<file path="src/rtl/axil_if.sv">
// AXI4-Lite signal bundle. N lanes are packed side by side so the same bundle
// serves the single upstream port (N = 1) and the fanned-out slave side.
interface axil_if #(
  parameter int N          = 1,
  parameter int ADDR_WIDTH = 32,
  parameter int DATA_WIDTH = 32
);
  localparam int STRB_WIDTH = DATA_WIDTH / 8;

  logic [N*ADDR_WIDTH-1:0] araddr;
  logic [N-1:0]            arvalid;
  logic [N-1:0]            arready;
  logic [N*DATA_WIDTH-1:0] rdata;
  logic [N*2-1:0]          rresp;
  logic [N-1:0]            rvalid;
  logic [N-1:0]            rready;
  logic [N*ADDR_WIDTH-1:0] awaddr;
  logic [N-1:0]            awvalid;
  logic [N-1:0]            awready;
  logic [N*DATA_WIDTH-1:0] wdata;
  logic [N*STRB_WIDTH-1:0] wstrb;
  logic [N-1:0]            wvalid;
  logic [N-1:0]            wready;
  logic [N*2-1:0]          bresp;
  logic [N-1:0]            bvalid;
  logic [N-1:0]            bready;

  modport master (
    output araddr, arvalid, input arready,
    input  rdata, rresp, rvalid, output rready,
    output awaddr, awvalid, input awready,
    output wdata, wstrb, wvalid, input wready,
    input  bresp, bvalid, output bready
  );

  modport slave (
    input  araddr, arvalid, output arready,
    output rdata, rresp, rvalid, input rready,
    input  awaddr, awvalid, output awready,
    input  wdata, wstrb, wvalid, output wready,
    output bresp, bvalid, input bready
  );
endinterface

</file>
<file path="src/rtl/axil_interconnect_1xn.sv">
// AXI4-Lite 1-to-N interconnect: one transaction in flight, base/mask address
// decode (lowest index wins), DECERR for unmapped addresses, and round-robin
// choice between a pending read and a pending write.
module axil_interconnect_1xn #(
  parameter int NUM_SLAVES = 4,
  parameter int ADDR_WIDTH = 32,
  parameter int DATA_WIDTH = 32,
  parameter logic [NUM_SLAVES*ADDR_WIDTH-1:0] BASE_ADDRS = {(NUM_SLAVES*ADDR_WIDTH){1'b0}},
  parameter logic [NUM_SLAVES*ADDR_WIDTH-1:0] ADDR_MASKS = {(NUM_SLAVES*ADDR_WIDTH){1'b0}}
) (
  input  logic  clk_i,
  input  logic  rst_i,
  axil_if.slave  s_axi,
  axil_if.master m_axi
);
  localparam int STRB_WIDTH = DATA_WIDTH / 8;
  localparam int IDX_W      = (NUM_SLAVES > 1) ? $clog2(NUM_SLAVES) : 1;

  typedef enum logic [2:0] {
    IDLE      = 3'd0,
    RD_ADDR   = 3'd1,
    RD_DATA   = 3'd2,
    RD_DECERR = 3'd3,
    WR_ADDR   = 3'd4,
    WR_RESP   = 3'd5,
    WR_DECERR = 3'd6
  } state_t;

  state_t                  state_r, state_nxt_s;
  logic                    last_wr_r;
  logic                    aw_done_r, w_done_r;
  logic [ADDR_WIDTH-1:0]   addr_r;
  logic [DATA_WIDTH-1:0]   wdata_r;
  logic [STRB_WIDTH-1:0]   wstrb_r;
  logic [IDX_W-1:0]        idx_r;
  logic [IDX_W:0]          rd_dec_s, wr_dec_s;
  logic                    rd_cand_s, wr_cand_s, grant_rd_s, grant_wr_s;
  logic                    aw_hs_s, w_hs_s, aw_fin_s, w_fin_s;

  // Result is {hit, index}; scanning downward lets the lowest matching slave win.
  function automatic logic [IDX_W:0] decode(input logic [ADDR_WIDTH-1:0] addr);
    logic [IDX_W:0] res;
    res = {(IDX_W+1){1'b0}};
    for (int k = NUM_SLAVES - 1; k >= 0; k--) begin
      res = ((addr & ADDR_MASKS[k*ADDR_WIDTH +: ADDR_WIDTH]) == BASE_ADDRS[k*ADDR_WIDTH +: ADDR_WIDTH])
            ? {1'b1, IDX_W'(k)} : res;
    end
    return res;
  endfunction

  assign rd_dec_s   = decode(s_axi.araddr);
  assign wr_dec_s   = decode(s_axi.awaddr);
  assign rd_cand_s  = s_axi.arvalid[0];
  assign wr_cand_s  = s_axi.awvalid[0] & s_axi.wvalid[0];
  // On a tie the type that did not win last time is granted.
  assign grant_rd_s = (state_r == IDLE) & rd_cand_s & (~wr_cand_s | last_wr_r);
  assign grant_wr_s = (state_r == IDLE) & wr_cand_s & (~rd_cand_s | ~last_wr_r);
  assign aw_hs_s    = (state_r == WR_ADDR) & ~aw_done_r & m_axi.awready[idx_r];
  assign w_hs_s     = (state_r == WR_ADDR) & ~w_done_r & m_axi.wready[idx_r];
  assign aw_fin_s   = aw_done_r | aw_hs_s;
  assign w_fin_s    = w_done_r | w_hs_s;

  // Address, data and strobe are broadcast; only the valids select a slave.
  assign m_axi.araddr = {NUM_SLAVES{addr_r}};
  assign m_axi.awaddr = {NUM_SLAVES{addr_r}};
  assign m_axi.wdata  = {NUM_SLAVES{wdata_r}};
  assign m_axi.wstrb  = {NUM_SLAVES{wstrb_r}};

  // State, grant history, captured request and per-channel write completion.
  always_ff @(posedge clk_i) begin
    if (rst_i) begin
      state_r   <= IDLE;
      last_wr_r <= 1'b1;
      aw_done_r <= 1'b0;
      w_done_r  <= 1'b0;
      addr_r    <= {ADDR_WIDTH{1'b0}};
      wdata_r   <= {DATA_WIDTH{1'b0}};
      wstrb_r   <= {STRB_WIDTH{1'b0}};
      idx_r     <= {IDX_W{1'b0}};
    end else begin
      state_r   <= state_nxt_s;
      aw_done_r <= (state_nxt_s == WR_ADDR) & aw_fin_s;
      w_done_r  <= (state_nxt_s == WR_ADDR) & w_fin_s;
      if (grant_rd_s) begin
        addr_r    <= s_axi.araddr;
        idx_r     <= rd_dec_s[IDX_W-1:0];
        last_wr_r <= 1'b0;
      end else if (grant_wr_s) begin
        addr_r    <= s_axi.awaddr;
        wdata_r   <= s_axi.wdata;
        wstrb_r   <= s_axi.wstrb;
        idx_r     <= wr_dec_s[IDX_W-1:0];
        last_wr_r <= 1'b1;
      end
    end
  end

  // Next-state selection from the grant and the downstream/upstream handshakes.
  always_comb begin
    state_nxt_s = state_r;
    case (state_r)
      IDLE: begin
        if (grant_rd_s) begin
          state_nxt_s = rd_dec_s[IDX_W] ? RD_ADDR : RD_DECERR;
        end else if (grant_wr_s) begin
          state_nxt_s = wr_dec_s[IDX_W] ? WR_ADDR : WR_DECERR;
        end else begin
          state_nxt_s = IDLE;
        end
      end
      RD_ADDR:   state_nxt_s = m_axi.arready[idx_r] ? RD_DATA : RD_ADDR;
      RD_DATA:   state_nxt_s = (m_axi.rvalid[idx_r] & s_axi.rready[0]) ? IDLE : RD_DATA;
      RD_DECERR: state_nxt_s = s_axi.rready[0] ? IDLE : RD_DECERR;
      WR_ADDR:   state_nxt_s = (aw_fin_s & w_fin_s) ? WR_RESP : WR_ADDR;
      WR_RESP:   state_nxt_s = (m_axi.bvalid[idx_r] & s_axi.bready[0]) ? IDLE : WR_RESP;
      WR_DECERR: state_nxt_s = s_axi.bready[0] ? IDLE : WR_DECERR;
      default:   state_nxt_s = IDLE;
    endcase
  end

  // Handshake outputs; everything is held low while reset is asserted.
  always_comb begin
    s_axi.arready = 1'b0;
    s_axi.awready = 1'b0;
    s_axi.wready  = 1'b0;
    s_axi.rvalid  = 1'b0;
    s_axi.rdata   = {DATA_WIDTH{1'b0}};
    s_axi.rresp   = 2'b00;
    s_axi.bvalid  = 1'b0;
    s_axi.bresp   = 2'b00;
    m_axi.arvalid = {NUM_SLAVES{1'b0}};
    m_axi.rready  = {NUM_SLAVES{1'b0}};
    m_axi.awvalid = {NUM_SLAVES{1'b0}};
    m_axi.wvalid  = {NUM_SLAVES{1'b0}};
    m_axi.bready  = {NUM_SLAVES{1'b0}};
    if (!rst_i) begin
      case (state_r)
        IDLE: begin
          s_axi.arready = grant_rd_s;
          s_axi.awready = grant_wr_s;
          s_axi.wready  = grant_wr_s;
        end
        RD_ADDR: m_axi.arvalid[idx_r] = 1'b1;
        RD_DATA: begin
          s_axi.rvalid        = m_axi.rvalid[idx_r];
          s_axi.rdata         = m_axi.rdata[idx_r*DATA_WIDTH +: DATA_WIDTH];
          s_axi.rresp         = m_axi.rresp[idx_r*2 +: 2];
          m_axi.rready[idx_r] = s_axi.rready[0];
        end
        RD_DECERR: begin
          s_axi.rvalid = 1'b1;
          s_axi.rresp  = 2'b11;
        end
        WR_ADDR: begin
          m_axi.awvalid[idx_r] = ~aw_done_r;
          m_axi.wvalid[idx_r]  = ~w_done_r;
        end
        WR_RESP: begin
          s_axi.bvalid        = m_axi.bvalid[idx_r];
          s_axi.bresp         = m_axi.bresp[idx_r*2 +: 2];
          m_axi.bready[idx_r] = s_axi.bready[0];
        end
        WR_DECERR: begin
          s_axi.bvalid = 1'b1;
          s_axi.bresp  = 2'b11;
        end
        default: begin
          s_axi.rvalid = 1'b0;
        end
      endcase
    end else begin
      s_axi.bvalid = 1'b0;
    end
  end
endmodule

</file>
<file path="src/flat_wrapper.sv">
// flat-port wrapper written by rule: the top's interface ports become plain ports
module axil_interconnect_1xn_flat 
#(
  parameter int NUM_SLAVES = 4,
  parameter int ADDR_WIDTH = 32,
  parameter int DATA_WIDTH = 32,
  parameter logic [NUM_SLAVES*ADDR_WIDTH-1:0] BASE_ADDRS = {(NUM_SLAVES*ADDR_WIDTH){1'b0}},
  parameter logic [NUM_SLAVES*ADDR_WIDTH-1:0] ADDR_MASKS = {(NUM_SLAVES*ADDR_WIDTH){1'b0}}
)
  (clk_i, rst_i, s_axi_araddr, s_axi_arvalid, s_axi_arready, s_axi_rdata, s_axi_rresp, s_axi_rvalid, s_axi_rready, s_axi_awaddr, s_axi_awvalid, s_axi_awready, s_axi_wdata, s_axi_wstrb, s_axi_wvalid, s_axi_wready, s_axi_bresp, s_axi_bvalid, s_axi_bready, m_axi_araddr, m_axi_arvalid, m_axi_arready, m_axi_rdata, m_axi_rresp, m_axi_rvalid, m_axi_rready, m_axi_awaddr, m_axi_awvalid, m_axi_awready, m_axi_wdata, m_axi_wstrb, m_axi_wvalid, m_axi_wready, m_axi_bresp, m_axi_bvalid, m_axi_bready);
  axil_if #(.N(1), .ADDR_WIDTH(ADDR_WIDTH), .DATA_WIDTH(DATA_WIDTH)) s_axi_i ();
  axil_if #(.N((4)), .ADDR_WIDTH(ADDR_WIDTH), .DATA_WIDTH(DATA_WIDTH)) m_axi_i ();
  input  logic clk_i;
  input  logic rst_i;
  input wire logic [$bits(s_axi_i.araddr)-1:0] s_axi_araddr;
  input wire logic [$bits(s_axi_i.arvalid)-1:0] s_axi_arvalid;
  output wire logic [$bits(s_axi_i.arready)-1:0] s_axi_arready;
  output wire logic [$bits(s_axi_i.rdata)-1:0] s_axi_rdata;
  output wire logic [$bits(s_axi_i.rresp)-1:0] s_axi_rresp;
  output wire logic [$bits(s_axi_i.rvalid)-1:0] s_axi_rvalid;
  input wire logic [$bits(s_axi_i.rready)-1:0] s_axi_rready;
  input wire logic [$bits(s_axi_i.awaddr)-1:0] s_axi_awaddr;
  input wire logic [$bits(s_axi_i.awvalid)-1:0] s_axi_awvalid;
  output wire logic [$bits(s_axi_i.awready)-1:0] s_axi_awready;
  input wire logic [$bits(s_axi_i.wdata)-1:0] s_axi_wdata;
  input wire logic [$bits(s_axi_i.wstrb)-1:0] s_axi_wstrb;
  input wire logic [$bits(s_axi_i.wvalid)-1:0] s_axi_wvalid;
  output wire logic [$bits(s_axi_i.wready)-1:0] s_axi_wready;
  output wire logic [$bits(s_axi_i.bresp)-1:0] s_axi_bresp;
  output wire logic [$bits(s_axi_i.bvalid)-1:0] s_axi_bvalid;
  input wire logic [$bits(s_axi_i.bready)-1:0] s_axi_bready;
  output wire logic [$bits(m_axi_i.araddr)-1:0] m_axi_araddr;
  output wire logic [$bits(m_axi_i.arvalid)-1:0] m_axi_arvalid;
  input wire logic [$bits(m_axi_i.arready)-1:0] m_axi_arready;
  input wire logic [$bits(m_axi_i.rdata)-1:0] m_axi_rdata;
  input wire logic [$bits(m_axi_i.rresp)-1:0] m_axi_rresp;
  input wire logic [$bits(m_axi_i.rvalid)-1:0] m_axi_rvalid;
  output wire logic [$bits(m_axi_i.rready)-1:0] m_axi_rready;
  output wire logic [$bits(m_axi_i.awaddr)-1:0] m_axi_awaddr;
  output wire logic [$bits(m_axi_i.awvalid)-1:0] m_axi_awvalid;
  input wire logic [$bits(m_axi_i.awready)-1:0] m_axi_awready;
  output wire logic [$bits(m_axi_i.wdata)-1:0] m_axi_wdata;
  output wire logic [$bits(m_axi_i.wstrb)-1:0] m_axi_wstrb;
  output wire logic [$bits(m_axi_i.wvalid)-1:0] m_axi_wvalid;
  input wire logic [$bits(m_axi_i.wready)-1:0] m_axi_wready;
  input wire logic [$bits(m_axi_i.bresp)-1:0] m_axi_bresp;
  input wire logic [$bits(m_axi_i.bvalid)-1:0] m_axi_bvalid;
  output wire logic [$bits(m_axi_i.bready)-1:0] m_axi_bready;
  assign s_axi_i.araddr = s_axi_araddr;
  assign s_axi_i.arvalid = s_axi_arvalid;
  assign s_axi_arready = s_axi_i.arready;
  assign s_axi_rdata = s_axi_i.rdata;
  assign s_axi_rresp = s_axi_i.rresp;
  assign s_axi_rvalid = s_axi_i.rvalid;
  assign s_axi_i.rready = s_axi_rready;
  assign s_axi_i.awaddr = s_axi_awaddr;
  assign s_axi_i.awvalid = s_axi_awvalid;
  assign s_axi_awready = s_axi_i.awready;
  assign s_axi_i.wdata = s_axi_wdata;
  assign s_axi_i.wstrb = s_axi_wstrb;
  assign s_axi_i.wvalid = s_axi_wvalid;
  assign s_axi_wready = s_axi_i.wready;
  assign s_axi_bresp = s_axi_i.bresp;
  assign s_axi_bvalid = s_axi_i.bvalid;
  assign s_axi_i.bready = s_axi_bready;
  assign m_axi_araddr = m_axi_i.araddr;
  assign m_axi_arvalid = m_axi_i.arvalid;
  assign m_axi_i.arready = m_axi_arready;
  assign m_axi_i.rdata = m_axi_rdata;
  assign m_axi_i.rresp = m_axi_rresp;
  assign m_axi_i.rvalid = m_axi_rvalid;
  assign m_axi_rready = m_axi_i.rready;
  assign m_axi_awaddr = m_axi_i.awaddr;
  assign m_axi_awvalid = m_axi_i.awvalid;
  assign m_axi_i.awready = m_axi_awready;
  assign m_axi_wdata = m_axi_i.wdata;
  assign m_axi_wstrb = m_axi_i.wstrb;
  assign m_axi_wvalid = m_axi_i.wvalid;
  assign m_axi_i.wready = m_axi_wready;
  assign m_axi_i.bresp = m_axi_bresp;
  assign m_axi_i.bvalid = m_axi_bvalid;
  assign m_axi_bready = m_axi_i.bready;
  axil_interconnect_1xn #(.NUM_SLAVES(NUM_SLAVES), .ADDR_WIDTH(ADDR_WIDTH), .DATA_WIDTH(DATA_WIDTH), .BASE_ADDRS(BASE_ADDRS), .ADDR_MASKS(ADDR_MASKS)) u_core (.clk_i(clk_i), .rst_i(rst_i), .s_axi(s_axi_i), .m_axi(m_axi_i));
endmodule
</file>
<file path="config.mk">
export PLATFORM = asap7
export DESIGN_NAME = axil_interconnect_1xn_flat
export DESIGN_NICKNAME = d
export VERILOG_FILES = /design/src/rtl/axil_if.sv /design/src/rtl/axil_interconnect_1xn.sv /design/src/flat_wrapper.sv
export SDC_FILE = /design/constraint.sdc
export NUM_CORES = 1
export LEC_CHECK = 0
export BUFFER_PORTS_ARGS = -buffer_cell BUFx2_ASAP7_75t_R
export CAP_MARGIN = 20
export CORE_AREA = 2.5 2.5 22.8 23
export CORNER = BC
export CTS_CLUSTER_SIZE = 25
export DETAILED_ROUTE_END_ITERATION = 10
export DIE_AREA = 0 0 25.3 25.5
export GPL_TIMING_DRIVEN = 1
export SETUP_SLACK_MARGIN = 50.0
export SLEW_MARGIN = 5
export SYNTH_ARGS = -nofsm -noshare
export SYNTH_HDL_FRONTEND = slang
export SYNTH_SLANG_ARGS = --single-unit
</file>
<file path="constraint.sdc">
# times in ps, capacitances in fF
create_clock -name clk_i -period 170 [get_ports clk_i]
set_input_delay 34 -clock clk_i [delete_from_list [all_inputs] [get_ports clk_i]]
set_output_delay 34 -clock clk_i [all_outputs]
set_load 3 [all_outputs]
</file>
<file path="asap7_excerpts/config.mk">
# Excerpt of asap7/config.mk
# The design's config.mk overrides what is set with ?=.
export DONT_USE_CELLS          = *x1p*_ASAP7* *xp*_ASAP7*
export DONT_USE_CELLS          += SDF* ICG*
export IO_PLACER_H             ?= M4
export IO_PLACER_V             ?= M5
export PLACE_DENSITY ?= 0.60
export MIN_ROUTING_LAYER       ?= M2
export MIN_CLK_ROUTING_LAYER   ?= M4
export MAX_ROUTING_LAYER       ?= M7
</file>
<file path="asap7_excerpts/tech.lef">
# Excerpt of asap7/lef/asap7_tech_1x_201209.lef
LAYER M1
  TYPE ROUTING ;
  DIRECTION VERTICAL ;
  PITCH 0.036 ;
  WIDTH 0.018 ;
END M1
LAYER M2
  TYPE ROUTING ;
  DIRECTION HORIZONTAL ;
  WIDTH 0.018 ;
  PITCH 0.045 0.036 ;
END M2
LAYER M3
  TYPE ROUTING ;
  DIRECTION VERTICAL ;
  PITCH 0.036 ;
  WIDTH 0.018 ;
END M3
LAYER M4
  TYPE ROUTING ;
  DIRECTION HORIZONTAL ;
  PITCH 0.048 ;
  WIDTH 0.024 ;
END M4
LAYER M5
  TYPE ROUTING ;
  DIRECTION VERTICAL ;
  PITCH 0.048 ;
  WIDTH 0.024 ;
END M5
LAYER M6
  TYPE ROUTING ;
  DIRECTION HORIZONTAL ;
  PITCH 0.064 ;
  WIDTH 0.032 ;
END M6
LAYER M7
  TYPE ROUTING ;
  DIRECTION VERTICAL ;
  PITCH 0.064 ;
  WIDTH 0.032 ;
  TYPE ROUTING ;
  DIRECTION VERTICAL ;
END M7
# Excerpt of asap7/lef/asap7sc7p5t_28_R_1x_220121a.lef
SITE asap7sc7p5t
  CLASS CORE ;
  SIZE 0.054 BY 0.270 ;
END asap7sc7p5t
</file>
<file path="asap7_excerpts/setRC.tcl">
# Excerpt of asap7/setRC.tcl
# Resistance in kohm and capacitance in fF, per um of wire. Final timing uses extracted values instead.
set_layer_rc -layer M2 -resistance 4.62311E-02 -capacitance 1.84542E-01
set_layer_rc -layer M3 -resistance 3.63251E-02 -capacitance 1.53955E-01
set_layer_rc -layer M4 -resistance 2.03083E-02 -capacitance 1.89434E-01
set_layer_rc -layer M5 -resistance 1.93005E-02 -capacitance 1.71593E-01
set_layer_rc -layer M6 -resistance 1.18619E-02 -capacitance 1.76146E-01
set_layer_rc -layer M7 -resistance 1.25311E-02 -capacitance 1.47030E-01
set_wire_rc -signal -resistance 3.23151E-02 -capacitance 1.73323E-01
set_wire_rc -clock -resistance 5.13971E-02 -capacitance 1.44549E-01
</file>
<file path="asap7_excerpts/cells.lib">
/* Excerpt of the cell library that the flow read, with its values unchanged. Cells: for some kinds
   of gate, the type with the most total area after synthesis (run 1). Some cells of the worst setup
   path after layout (run 1) are included. Delay tables are given for some arcs of that path. The
   other tables are samples, cut to their first index points. Units and nominal conditions, the same
   in each file, are given once. Other cells, attributes and tables are omitted. */
/* asap7/lib/NLDM/asap7sc7p5t_INVBUF_RVT_FF_nldm_220122.lib.gz */
library (asap7sc7p5t_INVBUF_RVT_FF_nldm_211120) {
  delay_model : table_lookup;
  capacitive_load_unit (1,ff);
  leakage_power_unit : "1pW";
  time_unit : "1ps";
  voltage_unit : "1V";
  input_threshold_pct_fall : 50;
  input_threshold_pct_rise : 50;
  nom_temperature : 0;
  nom_voltage : 0.77;
  output_threshold_pct_fall : 50;
  output_threshold_pct_rise : 50;
  slew_lower_threshold_pct_fall : 10;
  slew_lower_threshold_pct_rise : 10;
  slew_upper_threshold_pct_fall : 90;
  slew_upper_threshold_pct_rise : 90;
  operating_conditions (PVT_0P77V_0C) {
    process : 1;
    temperature : 0;
    voltage : 0.77;
  }
  lu_table_template (delay_template_7x7_x1) {
    variable_1 : input_net_transition;
    variable_2 : total_output_net_capacitance;
  }
  power_lut_template (power_template_7x7_x1) {
    variable_1 : input_transition_time;
    variable_2 : total_output_net_capacitance;
  }
  cell (BUFx2_ASAP7_75t_R) {
    area : 0.0729;
    leakage_power () {
      value : 86.9786;
    }
    pin (Y) {
      direction : output;
      function : "A";
      internal_power () {
        related_pin : "A";
        rise_power (power_template_7x7_x1) {
          index_1 ("5, 10, 20");
          index_2 ("1.44, 2.88, 5.76");
          values ( \
            "0.225307, 0.235589, 0.246502", \
            "0.218563, 0.227516, 0.237905", \
            "0.212837, 0.219092, 0.224657" \
          );
        }
      }
    }
    pin (A) {
      direction : input;
      capacitance : 0.577042;
    }
  }
  cell (BUFx3_ASAP7_75t_R) {
    area : 0.08748;
    pin (Y) {
      direction : output;
      function : "A";
      timing () {
        related_pin : "A";
        timing_sense : positive_unate;
        timing_type : combinational;
        cell_fall (delay_template_7x7_x1) {
          index_1 ("5, 10, 20, 40, 80, 160, 320");
          index_2 ("1.44, 2.88, 5.76, 11.52, 23.04, 46.08, 92.16");
          values ( \
            "12.1753, 13.7857, 16.5021, 21.2998, 30.376, 48.2728, 83.9723", \
            "13.7892, 15.4008, 18.1104, 22.91, 31.9999, 49.9048, 85.5989", \
            "16.8735, 18.4813, 21.196, 26.0084, 35.091, 52.977, 88.6855", \
            "21.4569, 23.1935, 26.0286, 30.9357, 40.0614, 57.9568, 93.6266", \
            "27.9178, 29.7985, 32.795, 37.8172, 47.0131, 64.9496, 100.498", \
            "36.7644, 38.8452, 42.1467, 47.4446, 56.6964, 74.5096, 110.114", \
            "49.6091, 51.953, 55.6697, 61.3955, 71.0156, 88.8578, 124.479" \
          );
        }
      }
    }
    pin (A) {
      direction : input;
      capacitance : 0.693513;
    }
  }
  cell (INVx2_ASAP7_75t_R) {
    area : 0.05832;
    pin (Y) {
      direction : output;
      function : "!A";
      timing () {
        related_pin : "A";
        timing_sense : negative_unate;
        timing_type : combinational;
        cell_rise (delay_template_7x7_x1) {
          index_1 ("5, 10, 20, 40, 80, 160, 320");
          index_2 ("1.44, 2.88, 5.76, 11.52, 23.04, 46.08, 92.16");
          values ( \
            "4.89116, 6.83512, 10.7036, 18.2808, 33.4802, 63.7118, 124.294", \
            "6.27745, 8.52927, 12.3304, 19.9639, 35.1223, 65.3697, 125.889", \
            "8.25895, 11.2629, 15.8389, 23.4689, 38.5453, 68.7406, 129.233", \
            "10.978, 14.9511, 21.1601, 30.3434, 45.7047, 75.9444, 136.188", \
            "14.7425, 20.1642, 28.4331, 40.8575, 59.4439, 89.9515, 150.031", \
            "20.3441, 27.3995, 38.5863, 55.3843, 80.322, 117.479, 178.268", \
            "28.7247, 38.2065, 52.6754, 75.2637, 109.333, 159.068, 234.122" \
          );
        }
      }
    }
    pin (A) {
      direction : input;
      capacitance : 1.32045;
    }
  }
}
/* asap7/lib/NLDM/asap7sc7p5t_OA_RVT_FF_nldm_211120.lib.gz */
library (asap7sc7p5t_OA_RVT_FF_nldm_211120) {
  cell (OA21x2_ASAP7_75t_R) {
    area : 0.10206;
    leakage_power () {
      value : 118.393;
    }
    pin (Y) {
      direction : output;
      function : "(A1 * B) + (A2 * B)";
    }
    pin (A1) {
      direction : input;
      capacitance : 0.618357;
    }
    pin (A2) {
      direction : input;
      capacitance : 0.64849;
    }
    pin (B) {
      direction : input;
      capacitance : 0.636321;
    }
  }
}
/* asap7/lib/NLDM/asap7sc7p5t_SIMPLE_RVT_FF_nldm_211120.lib.gz */
library (asap7sc7p5t_SIMPLE_RVT_FF_nldm_250407) {
  lu_table_template (delay_template_7x7) {
    variable_1 : input_net_transition;
    variable_2 : total_output_net_capacitance;
  }
  cell (AND2x2_ASAP7_75t_R) {
    area : 0.08748;
    cell_leakage_power : 91.3895;
    leakage_power () {
      value : 91.3895;
    }
    pin (Y) {
      direction : output;
      function : "(A * B)";
    }
    pin (A) {
      direction : input;
      capacitance : 0.565527;
    }
    pin (B) {
      direction : input;
      capacitance : 0.577011;
    }
  }
  cell (AND3x4_ASAP7_75t_R) {
    area : 0.20412;
    pin (Y) {
      direction : output;
      function : "(A * B * C)";
      timing () {
        related_pin : "B";
        timing_sense : positive_unate;
        timing_type : combinational;
        cell_rise (delay_template_7x7) {
          index_1 ("5, 10, 20, 40, 80, 160, 320");
          index_2 ("2.88, 5.76, 11.52, 23.04, 46.08, 92.16, 184.32");
          values ( \
            "20.2671, 23.2201, 28.1157, 36.6061, 52.3775, 83.2074, 144.587", \
            "21.4105, 24.361, 29.2578, 37.7522, 53.5345, 84.3551, 145.737", \
            "23.5079, 26.4497, 31.3484, 39.8585, 55.6208, 86.4548, 147.857", \
            "26.7587, 29.7602, 34.7476, 43.3401, 59.1594, 89.9965, 151.379", \
            "31.1876, 34.2782, 39.3146, 47.9749, 63.9602, 94.8904, 156.274", \
            "36.4613, 39.7673, 44.8964, 53.6192, 69.5843, 100.59, 162.211", \
            "41.6192, 45.2373, 50.8444, 59.8789, 75.9403, 106.928, 168.425" \
          );
        }
      }
    }
    pin (A) {
      direction : input;
      capacitance : 1.08526;
    }
    pin (B) {
      direction : input;
      capacitance : 1.04071;
    }
    pin (C) {
      direction : input;
      capacitance : 1.07619;
    }
  }
}
/* asap7/lib/NLDM/asap7sc7p5t_SEQ_RVT_FF_nldm_220123.lib */
library (asap7sc7p5t_SEQ_RVT_FF_nldm_220123) {
  cell (DFFHQNx1_ASAP7_75t_R) {
    area : 0.2916;
    leakage_power () {
      value : 150.698;
    }
    pin (QN) {
      direction : output;
      function : "IQN";
    }
    pin (CLK) {
      direction : input;
      capacitance : 0.52201;
    }
    pin (D) {
      direction : input;
      capacitance : 0.62135;
    }
    ff (IQN,IQNN) {
      clocked_on : "CLK";
      next_state : "!D";
    }
  }
}
</file>
Cells and area after synthesis (run 1), for the excerpt's cell types
instances and area
  cell type                      count  total area (µm²)
  BUFx2                          378    27.556
  DFFHQNx1                       74     21.578
  OA21x2                         70     7.144
  AND2x2                         40     3.499
  BUFx3                          4      0.350
  types not in the excerpt (18)  253    20.631
  all cells                      819    80.759

Slew, load and delay along the final worst setup path (run 1)
Loads are pin plus wire capacitance. Wire resistance can move a delay away from a plain table lookup.

start of the path
  kind = reg2out
  clock arrival at the launching flip-flop = 50.2 ps

arc by arc
  cell type  timing arc  transitions   input wire delay (ps)  input transition (ps)  fanout  load capacitance (fF)  arc delay (ps)  output arrival (ps)
  DFFHQNx1   CLK to QN   rise to fall  0.0                    19.0                   2       1.69                   40.7            90.9
  BUFx3      A to Y      fall to fall  0.1                    18.8                   2       2.11                   17.2            108.3
  INVx2      A to Y      fall to rise  0.1                    7.3                    2       1.97                   6.2             114.6
  AND3x4     B to Y      rise to rise  0.1                    8.0                    5       7.43                   25.1            139.8
  BUFx6f     A to Y      rise to rise  0.3                    18.0                   7       7.87                   16.4            156.6
  AND3x4     B to Y      rise to rise  2.6                    14.9                   1       2.45                   21.9            181.1
  BUFx6f     A to Y      rise to rise  0.5                    10.5                   1       3.54                   13.1            194.7

end of the path
  arrival time = 195.2 ps
  data required time = 136.0 ps
  path slack = -59.2 ps

==> results by group, run 1 <==
Timing
  • Final Max Slew Viols: 0
  • Maximum clock rate: 4.362 GHz
  • Final TNS setup: -4742 ps
  • Post-route setup slack: -59.23 ps
  • Max-slew headroom: 72.88%
  • Clock skew: 3.145 ps
  • Hold slack final: 5.747 ps
  • Min Clock Period, post-route: 229.2 ps
  • Final period util: 134.8%
  • Final setup fails: 151
  • RSZ-0062 raised after global routing: yes
  • Worst-Margin Slew: 86.77 ps
  • Final hold vios: 0

Worst hold path
  • Worst hold-check path type: in -> reg
  • Worst hold start: s_axi_araddr[14]
  • Hold EP: u_core.addr_r[14]
  • Worst Hold Path Cells: 3

Synth
  • Netlist cell types: 23
  • Syn avg cell area: 0.09861 um^2
  • XOR/XNOR Fraction of Synth Area: 0%
  • Adder-cell share of the synthesized area: 0%
  • Largest area contributor in the netlist: BUFx2
  • Synth Flop Type: DFFHQNx1
  • Simple logic cell fraction of the synthesized area: 13.83%
  • Yosys reg bits: 74
  • Ys async rst share: 0%
  • Main combinational cell family by area after synthesis: buffers and inverters
  • Top post-synthesis cells by area: BUFx2 (34%), DFFHQNx1 (27%), OA21x2 (8.8%)
  • Synth Instances: 819
  • Area fraction in compound gates after synthesis: 19.86%
  • Mapped Area: 80.76 um^2
  • Yosys top cell area share: 34.12%
  • Post-synthesis sequential area ratio: 26.72%
  • Synth Warn #: 1

Layout
  • Footprint of the multi-input gates: 30.87 um^2
  • Fin util: 38.00%
  • Post-route insts no fill: 1,382
  • # nets final: 1,499
  • Filler Cell Count: 1,647
  • P&R area growth vs syn: 92.94%
  • Share of layout cells above drive strength 1: 87.82%
  • Fin area: 155.8 um^2
  • # diodes: 0
  • Most common cell after layout, fill and taps aside: BUFx6f
  • Commonest non-fill, non-tap cells in the layout: BUFx6f (455), BUFx2 (184), INVx2 (94)
  • Register Area: 21.58 um^2

Placed design
  • Dpl ws: -21.89 ps
  • # placed instances: 1,227
  • Placed standard-cell area: 105.0 um^2
  • IO Port Bufs: 593
  • Detailed-placement wirelength estimate: 3324 um
  • GP Congestion: 0.5709

Drt
  • Post-DR wirelength/cell: 3.247 um
  • Post-Route WL: 4488 um
  • Post-route DRC: 0
  • Total number of vias: 8,392
  • Vias per cell: 6.072
  • Iter 0 DRT Violations: 121
  • Drt pass-1 iters: 4
  • Detail Route Antenna Nets: 0

Power
  • Peak supply drop: 6084 uV
  • Clock share of power: 13.4%
  • PwrDens: 23,990 mW/mm^2
  • Internal power: 2.353 mW
  • Comb power frac: 64.7%
  • Psw: 1.385 mW
  • Sequential power share: 21.9%
  • P_leak: 135.7 nW
  • Sw Ratio: 37.05%
  • Power, Total: 3.738 mW

Clock tree
  • Root buffer cell: BUFx4
  • CTS tree: done
  • TritonCTS Buffers: 9
  • Worst-path clk slew: 22 ps
  • Clock Sinks: 74
  • H-Tree Depth: 3
  • Clock latency on the worst-skew pair: 50 ps
  • Max Root-Sink Buffers: 2

Critical path
  • R2R setup slack: -41 ps
  • CP endpoint kind: output port
  • WS Path Type: reg -> out
  • Crit-path max FO: 7
  • Worst reg2reg startpoint: u_core.state_r[0]
  • Crit path DAT: 195 ps
  • Critical Path RT: 136 ps
  • FF-to-FF End: u_core.addr_r[1]
  • Path depth of the worst reg2reg path: 10
  • CP Launch Type: register

Run
  • Max-cap violation count: 0

Global routing
  • All-Layer GR Usage: 7.664%
  • Largest net degree at the start of global routing: 39
  • First-pass GRT wire length: 5839 um
  • Overflow after GRT: 0
  • Number of global-route vias before repair: 8,067

Die
  • FP Rows: 75
  • Die W: 25.30 um
  • Die area: 645.2 um^2
  • Core area: 410.1 um^2
  • Die Y: 25.50 um
  • Initial core utilization: 19.69%
  • Top-level I/O count: 732

Outcome
  • Outcome: finished, violations left
  • Failing checks: negative setup slack
-- worst max-delay path by stage --
stage	endpoint	from
after global routing	s_axi_rdata[16]	u_core.state_r[1]
after detailed placement	u_core.addr_r[14]	s_axi_awvalid
after global placement	u_core.addr_r[14]	s_axi_awvalid
after CTS	s_axi_rdata[27]	u_core.state_r[1]
after floorplan	s_axi_wready	u_core.state_r[1]
final	s_axi_rdata[14]	u_core.state_r[1]
-- cells in the mapped netlist (2+ instances only) --
| master | n |
|---|---|
| AOI21x1 | 2 |
| NOR2x1 | 3 |
| OA22x2 | 2 |
| AND2x2 | 40 |
| BUFx3 | 4 |
| OA21x2 | 70 |
| DFFHQNx1 | 74 |
| BUFx6f | 3 |
| OR2x2 | 36 |
| OA211x2 | 38 |
| NAND2x1 | 5 |
| AND4x1 | 2 |
| AND3x1 | 39 |
| BUFx2 | 378 |
| AO21x1 | 40 |
| INVx1 | 76 |
-- cells by family (layout without fill, tap and decap cells) --
family,after synthesis,in the layout
buffers and inverters,462,861
AOI/OAI and AO/OA,155,155
and+or+nand+nor,127,127
DFF,74,74
other,1,15
-- per-layer routing --
layer | wire, um | track usage [%]
M5 | 507 | 5.248
M4 | 889 | 8.042
M6 | 0 | 0
M2 | 1355 | 12.68
M7 | 0 | 0
M3 | 1736 | 12.63
-- state kept, by name (all words and copies together), names as in the netlist --
register          count
u_core.addr_r        32
u_core.wdata_r       32
u_core.wstrb_r        4
u_core.state_r        3
u_core.aw_done_r      1
u_core.last_wr_r      1
u_core.w_done_r       1
-- worst max-delay path, stage by stage, from the launching register on --
cell,delay [ps]
DFFHQNx1,41
BUFx3,17
INVx2,6
AND3x4,25
BUFx6f,16
AND3x4,22
BUFx6f,13
-- cell type report --
type	count	share of cell area, %
timing repair buffer	739	57.92
multi-input combinational	282	19.81
sequential	74	13.85
inverter	76	2.882
tap	150	2.807
timing repair inverter	31	1.160
clock buffer	10	0.8702
tie	15	0.4211
clock inverter	5	0.2807
-- timing repair --
| item | in CTS | in global routing |
|---|---|---|
| pin swaps | 11 | 11 |
| cloned | 36 | 5 |
| setup buffers | 49 | 14 |
| hold endpoints to repair | 36 | 0 |
| gates resized for setup | 882 | 209 |
| setup endpoints to repair | 520 | 520 |
| hold buffers | 36 | 0 |
-- power by group through the flow --
stage / Sequential (mW) / Clock, mW / Combinational (mW)
3_5_place_dp: 0.805 / 0 / 1.53
3_3_place_gp: 0.805 / 0 / 1.53
4_1_cts: 0.816 / 0.513 / 2.28
5_1_grt: 0.823 / 0.531 / 2.50
2_1_floorplan: 0.804 / 0 / 1.22
6_report: 0.820 / 0.500 / 2.42
(Power assumes the default switching activity.)
==> run 2: changes to the inputs <==
--- a/config.mk
+++ b/config.mk
@@ -13,6 +13,7 @@
 export DETAILED_ROUTE_END_ITERATION = 10
 export DIE_AREA = 0 0 25.3 25.5
 export GPL_TIMING_DRIVEN = 1
+export PLACE_DENSITY = 0.53
 export SETUP_SLACK_MARGIN = 50.0
 export SLEW_MARGIN = 5
 export SYNTH_ARGS = -nofsm -noshare
==> run 2 against run 1 <==
The flow still finishes with violations (negative setup slack). Die area unchanged. Flip-flop and latch count unchanged. Critical path depth unchanged. Design area decreased by 1.9%. Worst setup slack improved by 0.27 ps. Total power decreased by 0.18%. Count of clock-buffer cells in the layout increased by 1. Sequential power decreased by 0.5%. Combinational power decreased by 2%. Worst hold slack improved by 1.5 ps. Non-clock buffer count increased by 7. Critical endpoint unchanged. Largest cell class unchanged. Highest routed layer unchanged.
==> results by group, run 2 (same netlist as run 1, synthesis figures left out) <==
Outcome
  • Outcome: finished, violations left
  • Failing checks: negative setup slack

Power
  • PwrDens: 24,400 mW/mm^2
  • Internal power: 2.350 mW
  • P_leak: 128.7 nW
  • Comb power frac: 63.7%
  • Power, Total: 3.731 mW
  • Peak supply drop: 6496 uV
  • Clock share of power: 14.5%
  • Sequential power share: 21.9%
  • Sw Ratio: 37.01%
  • Psw: 1.381 mW

Die
  • Die area: 645.2 um^2
  • FP Rows: 75
  • Top-level I/O count: 732
  • Initial core utilization: 19.69%
  • Die W: 25.30 um
  • Core area: 410.1 um^2
  • Die Y: 25.50 um

Global routing
  • Largest net degree at the start of global routing: 33
  • First-pass GRT wire length: 5913 um
  • All-Layer GR Usage: 7.717%
  • Overflow after GRT: 0
  • Number of global-route vias before repair: 8,001

Layout
  • Commonest non-fill, non-tap cells in the layout: BUFx6f (394), BUFx2 (240), BUFx3 (96)
  • Top flop regs: u_core.addr_r x32, u_core.wdata_r x32, u_core.wstrb_r x4
  • Fin util: 37.29%
  • # nets final: 1,506
  • Most common cell after layout, fill and taps aside: BUFx6f
  • P&R area growth vs syn: 89.37%
  • Share of layout cells above drive strength 1: 87.01%
  • # diodes: 0

Drt
  • Drt pass-1 iters: 3
  • Vias per cell: 5.999
  • Post-DR wirelength/cell: 3.246 um
  • M4 WL: 835 um
  • Total number of vias: 8,333
  • Post-Route WL: 4509 um
  • Detail Route Antenna Nets: 0
  • Post-route DRC: 0
  • Wire length on M2: 1472 um
  • Iter 0 DRT Violations: 104
  • WL M3: 1722 um

Critical path
  • WS Path Type: reg -> out
  • Critical Path RT: 136 ps
  • Crit-path max FO: 7
  • CP endpoint kind: output port
  • Crit path DAT: 195 ps
  • CP Launch Type: register

Placed design
  • IO Port Bufs: 593
  • Detailed-placement wirelength estimate: 3312 um
  • GP Congestion: 0.5548

Clock tree
  • Max Root-Sink Buffers: 2
  • Worst-path clk slew: 19 ps
  • TritonCTS Buffers: 9
  • Root buffer cell: BUFx4
  • H-Tree Depth: 3
  • CTS tree: done
  • Clock Sinks: 74
  • Clock latency on the worst-skew pair: 49 ps

Timing
  • Min Clock Period, post-route: 229.0 ps
  • Final setup fails: 145
  • Clock skew: 2.780 ps
  • Max-slew headroom: 79.98%
  • Worst-Margin Slew: 64.05 ps
  • Hold slack final: 7.290 ps
  • Final period util: 134.7%
  • Final TNS setup: -4910 ps
  • Maximum clock rate: 4.367 GHz
  • Post-route setup slack: -58.97 ps
  • Final Max Slew Viols: 0
  • RSZ-0062 raised after global routing: yes
  • Final hold vios: 0

Run
  • Max-cap violation count: 0

Worst hold path
  • Worst hold-check path type: in -> reg
[run 2: cell types whose count changed in the layout (fill, tap and decap cells not counted), sizes merged]
cell	before	now
CKINVDC	0	1
INV	112	110
BUF	749	757
[run 2: worst paths after layout]
kind                          start           endpoint  slack [ps]  cells after the start
setup / recovery  u_core.state_r[1]    s_axi_rdata[14]         -59                      6
hold / removal                rst_i  u_core.state_r[1]           7                      3
setup reg to reg  u_core.state_r[1]   u_core.addr_r[0]         -44                     10
hold reg to reg    u_core.aw_done_r   u_core.aw_done_r          59                      3
[run 2: cell type report]
cell class	count	area, um^2
multi-input combinational	282	30.69
clock inverter	4	0.5686
timing repair inverter	31	1.808
clock buffer	11	1.589
fill	1766	257.1
tap	150	4.374
timing repair buffer	746	87.38
tie	15	0.6561
sequential	74	21.58
inverter	76	4.287
[run 2: worst max-delay path: stages (launching register included)]
cell and delay (ps):
DFFHQNx1 40, BUFx3 17, INVx2 6, AND3x4 27, BUFx12f 17, AND3x4 21, BUFx6f 13
[run 2: power groups by stage]
stage                     clock [mW]  combinational (mW)  sequential, mW
after floorplan                    0                1.22           0.804
after detailed placement           0                1.53           0.804
final                          0.539                2.38           0.816
after global placement             0                1.53           0.804
after CTS                      0.555                2.20           0.811
after global routing           0.575                2.46           0.820
[run 2: layer usage]
metal,vias to the layer above,share of wire (%),GRT usage [%]
M1,3059,-,-
M2,4064,33,13.86
M6,0,0,0
M3,862,38,12.82
M4,348,19,7.430
M7,-,0,0
M5,0,11,4.571
[run 2: timing repair]
item | CTS | global route
pin swaps | 32 | 2
setup endpoints to repair | 520 | 520
cloned | 41 | 3
gates resized for setup | 695 | 261
hold buffers | 35 | 1
endpoints found under the hold margin | 35 | 1
setup buffers | 50 | 18
[run 2: metrics by stage]
stage	std cells	worst slack, ps	area, um^2
6_report	1389	-58.97	152.9
5_1_grt	1389	-66.47	152.9
3_5_place_dp	1226	-19.54	104.7
3_3_place_gp	1226	-19.38	104.7
2_1_floorplan	833	-16.05	82.42
4_1_cts	1367	-61.49	142.0
==> run 3: changes to the inputs <==
--- a/config.mk
+++ b/config.mk
@@ -12,7 +12,7 @@
 export CTS_CLUSTER_SIZE = 25
 export DETAILED_ROUTE_END_ITERATION = 10
 export DIE_AREA = 0 0 25.3 25.5
-export GPL_TIMING_DRIVEN = 1
+export GPL_TIMING_DRIVEN = 0
 export PLACE_DENSITY = 0.53
 export SETUP_SLACK_MARGIN = 50.0
 export SLEW_MARGIN = 5
==> run 3 against run 2 <==
The flow still finishes with violations (negative setup slack). Global-route usage fell by 0.16 points. Sequential power hardly changed. First-iteration DRC count fell by 2.9%. Register-to-register slack better by 12 ps. Cell count up 24%. Clock power up 13%. Design area grew 19%. Clock skew is 0.12 ps lower. Core utilization increased by 7.0 points. Combinational power increased by 21%. Via count up 15%. Critical path type unchanged. Critical endpoint is now s_axi_wready. Highest routed layer unchanged.
==> results by group, run 3 (same netlist as run 1, synthesis figures left out) <==
Outcome
  • Outcome: finished, violations left
  • Failing checks: negative setup slack

Die
  • Die area: 645.2 um^2
  • Top-level I/O count: 732
  • Die W: 25.30 um
  • Die Y: 25.50 um
  • FP Rows: 75
  • Core area: 410.1 um^2
  • Initial core utilization: 19.69%

Clock tree
  • TritonCTS Buffers: 9
  • Clock Sinks: 74
  • H-Tree Depth: 3
  • Worst-path clk slew: 19 ps
  • Root buffer cell: BUFx4
  • CTS tree: done
  • Clock latency on the worst-skew pair: 49 ps
  • Max Root-Sink Buffers: 2

Timing
  • Clock skew: 2.664 ps
  • Final hold vios: 0
  • RSZ-0062 raised after global routing: yes
  • Worst-Margin Slew: 52.77 ps
  • Final period util: 140.4%
  • Final TNS setup: -5150 ps
  • Final setup fails: 328
  • Final Max Slew Viols: 0
  • Min Clock Period, post-route: 238.7 ps
  • Post-route setup slack: -68.69 ps
  • Maximum clock rate: 4.190 GHz
  • Hold slack final: 4.746 ps
  • Max-slew headroom: 83.51%

Critical path
  • Critical Path RT: 136 ps
  • Crit-path max FO: 3
  • CP endpoint kind: output port
  • CP endpoint: s_axi_wready
  • CP Launch Type: register
  • Crit-path max cell delay: 40 ps
  • Worst reg2reg startpoint: u_core.state_r[1]
  • R2R setup slack: -33 ps
  • Crit path DAT: 205 ps
  • Critical Path, Cell by Cell: BUFx6f > AND3x2 > OA211x2 > BUFx6f > AND2x4 > BUFx3 > BUFx3
  • Slowest-stage cell, CP: DFFHQNx1
  • FF-to-FF End: u_core.addr_r[15]
  • Path depth of the worst reg2reg path: 8
  • WS Path Type: reg -> out
  • CP startpoint: u_core.state_r[1]

Layout
  • Most common cell after layout, fill and taps aside: BUFx6f
  • # nets final: 1,841
  • # diodes: 0
  • Share of layout cells above drive strength 1: 90.41%
  • Fin util: 44.30%
  • Register Area: 21.58 um^2
  • Filler Cell Count: 1,877
  • P&R area growth vs syn: 124.9%
  • Commonest non-fill, non-tap cells in the layout: BUFx6f (436), BUFx3 (388), BUFx2 (246)
  • Top flop regs: u_core.addr_r x32, u_core.wdata_r x32, u_core.wstrb_r x4
  • Footprint of the multi-input gates: 28.43 um^2

Placed design
  • Detailed-placement wirelength estimate: 3774 um
  • Dpl ws: -49.15 ps
  • GP Congestion: 0.5524
  • IO Port Bufs: 593

Run
  • Max-cap violation count: 0

Drt
  • Post-route DRC: 0
  • Iter 0 DRT Violations: 101
  • Detail Route Antenna Nets: 0
  • Vias per cell: 5.536
  • Total number of vias: 9,550
  • Post-Route WL: 4853 um
  • Drt pass-1 iters: 4
  • Post-DR wirelength/cell: 2.813 um

Worst hold path
  • Worst Hold Path Cells: 2
  • Worst hold-check path type: in -> reg

Power
  • PwrDens: 23,640 mW/mm^2
  • Power, Total: 4.294 mW
  • Comb power frac: 66.8%
  • Psw: 1.468 mW
  • Clock share of power: 14.2%
  • Sequential power share: 19.0%
  • Sw Ratio: 34.18%
  • P_leak: 156.6 nW
  • Peak supply drop: 5446 uV
  • Internal power: 2.826 mW

Global routing
  • Largest net degree at the start of global routing: 14
  • First-pass GRT wire length: 5802 um
  • All-Layer GR Usage: 7.562%
  • Number of global-route vias before repair: 8,304
  • Overflow after GRT: 0
[run 3: cell type report]
| class | count | area share, % |
|---|---|---|
| Timing Repair inverter | 31 | 0.9952 |
| Tie cell | 15 | 0.3612 |
| Clock inverter | 3 | 0.2568 |
| Multi-Input combinational cell | 282 | 15.65 |
| Clock buffer | 13 | 1.156 |
| Timing Repair Buffer | 695 | 45.71 |
| Sequential cell | 74 | 11.88 |
| Buffer | 386 | 19.13 |
| Tap cell | 150 | 2.408 |
| Inverter | 76 | 2.456 |
[run 3: power groups by stage]
| stage | logic [mW] | clock network, mW | registers (mW) |
|---|---|---|---|
| detailed placement | 1.91 | 0 | 0.805 |
| global placement | 1.90 | 0 | 0.805 |
| floorplan | 1.22 | 0 | 0.804 |
| finish | 2.87 | 0.609 | 0.818 |
| CTS | 1.97 | 0.623 | 0.782 |
| global route | 2.97 | 0.642 | 0.821 |
[run 3: worst min path at each step]
| stage | startpoint | endpoint | slack (ps) |
|---|---|---|---|
| after floorplan | rst_i | u_core.state_r[1] | 30 |
| after global placement | rst_i | u_core.state_r[1] | 51 |
| after detailed placement | rst_i | u_core.state_r[1] | 51 |
| after CTS | s_axi_wstrb[2] | u_core.wstrb_r[2] | 0.05 |
| after global routing | s_axi_wstrb[3] | u_core.wstrb_r[3] | -0.08 |
| final | s_axi_wstrb[3] | u_core.wstrb_r[3] | 5 |
[run 3: critical path: cells and delay by family, from the launching register on]
kind | cells | cell delay [ps]
AOI/OAI and AO/OA | 1 | 24
buffers and inverters | 4 | 53
DFF | 1 | 40
and+or+nand+nor | 2 | 37
[run 3: routing by layer]
metal  vias to the layer above  track usage [%]  routed length (um)  share of wire (%)
M1                        3730                -                   -                  -
M2                        4637            12.81                1526                 31
M3                         845            12.89                2075                 43
M4                         338            7.780                 824                 17
M5                           0            4.405                 426                8.8
M6                           0                0                   0                  0
M7                           -                0                   0                  0
[run 3: through the flow]
stage                     instance area, um^2  instances
after floorplan                         82.42        833
after global placement                  130.0       1576
after detailed placement                130.0       1576
after CTS                               140.7       1637
after global routing                    181.7       1725
final                                   181.7       1725
[run 3: what timing repair did]
| action | in CTS | in global routing |
|---|---|---|
| endpoints found under the hold margin | 33 | 4 |
| pin swaps | 4 | 3 |
| hold buffers | 31 | 4 |
| endpoints found under the setup margin | 520 | 520 |
| cloned | 1 | 33 |
| resized for setup | 126 | 1517 |
| setup buffers | 13 | 51 |
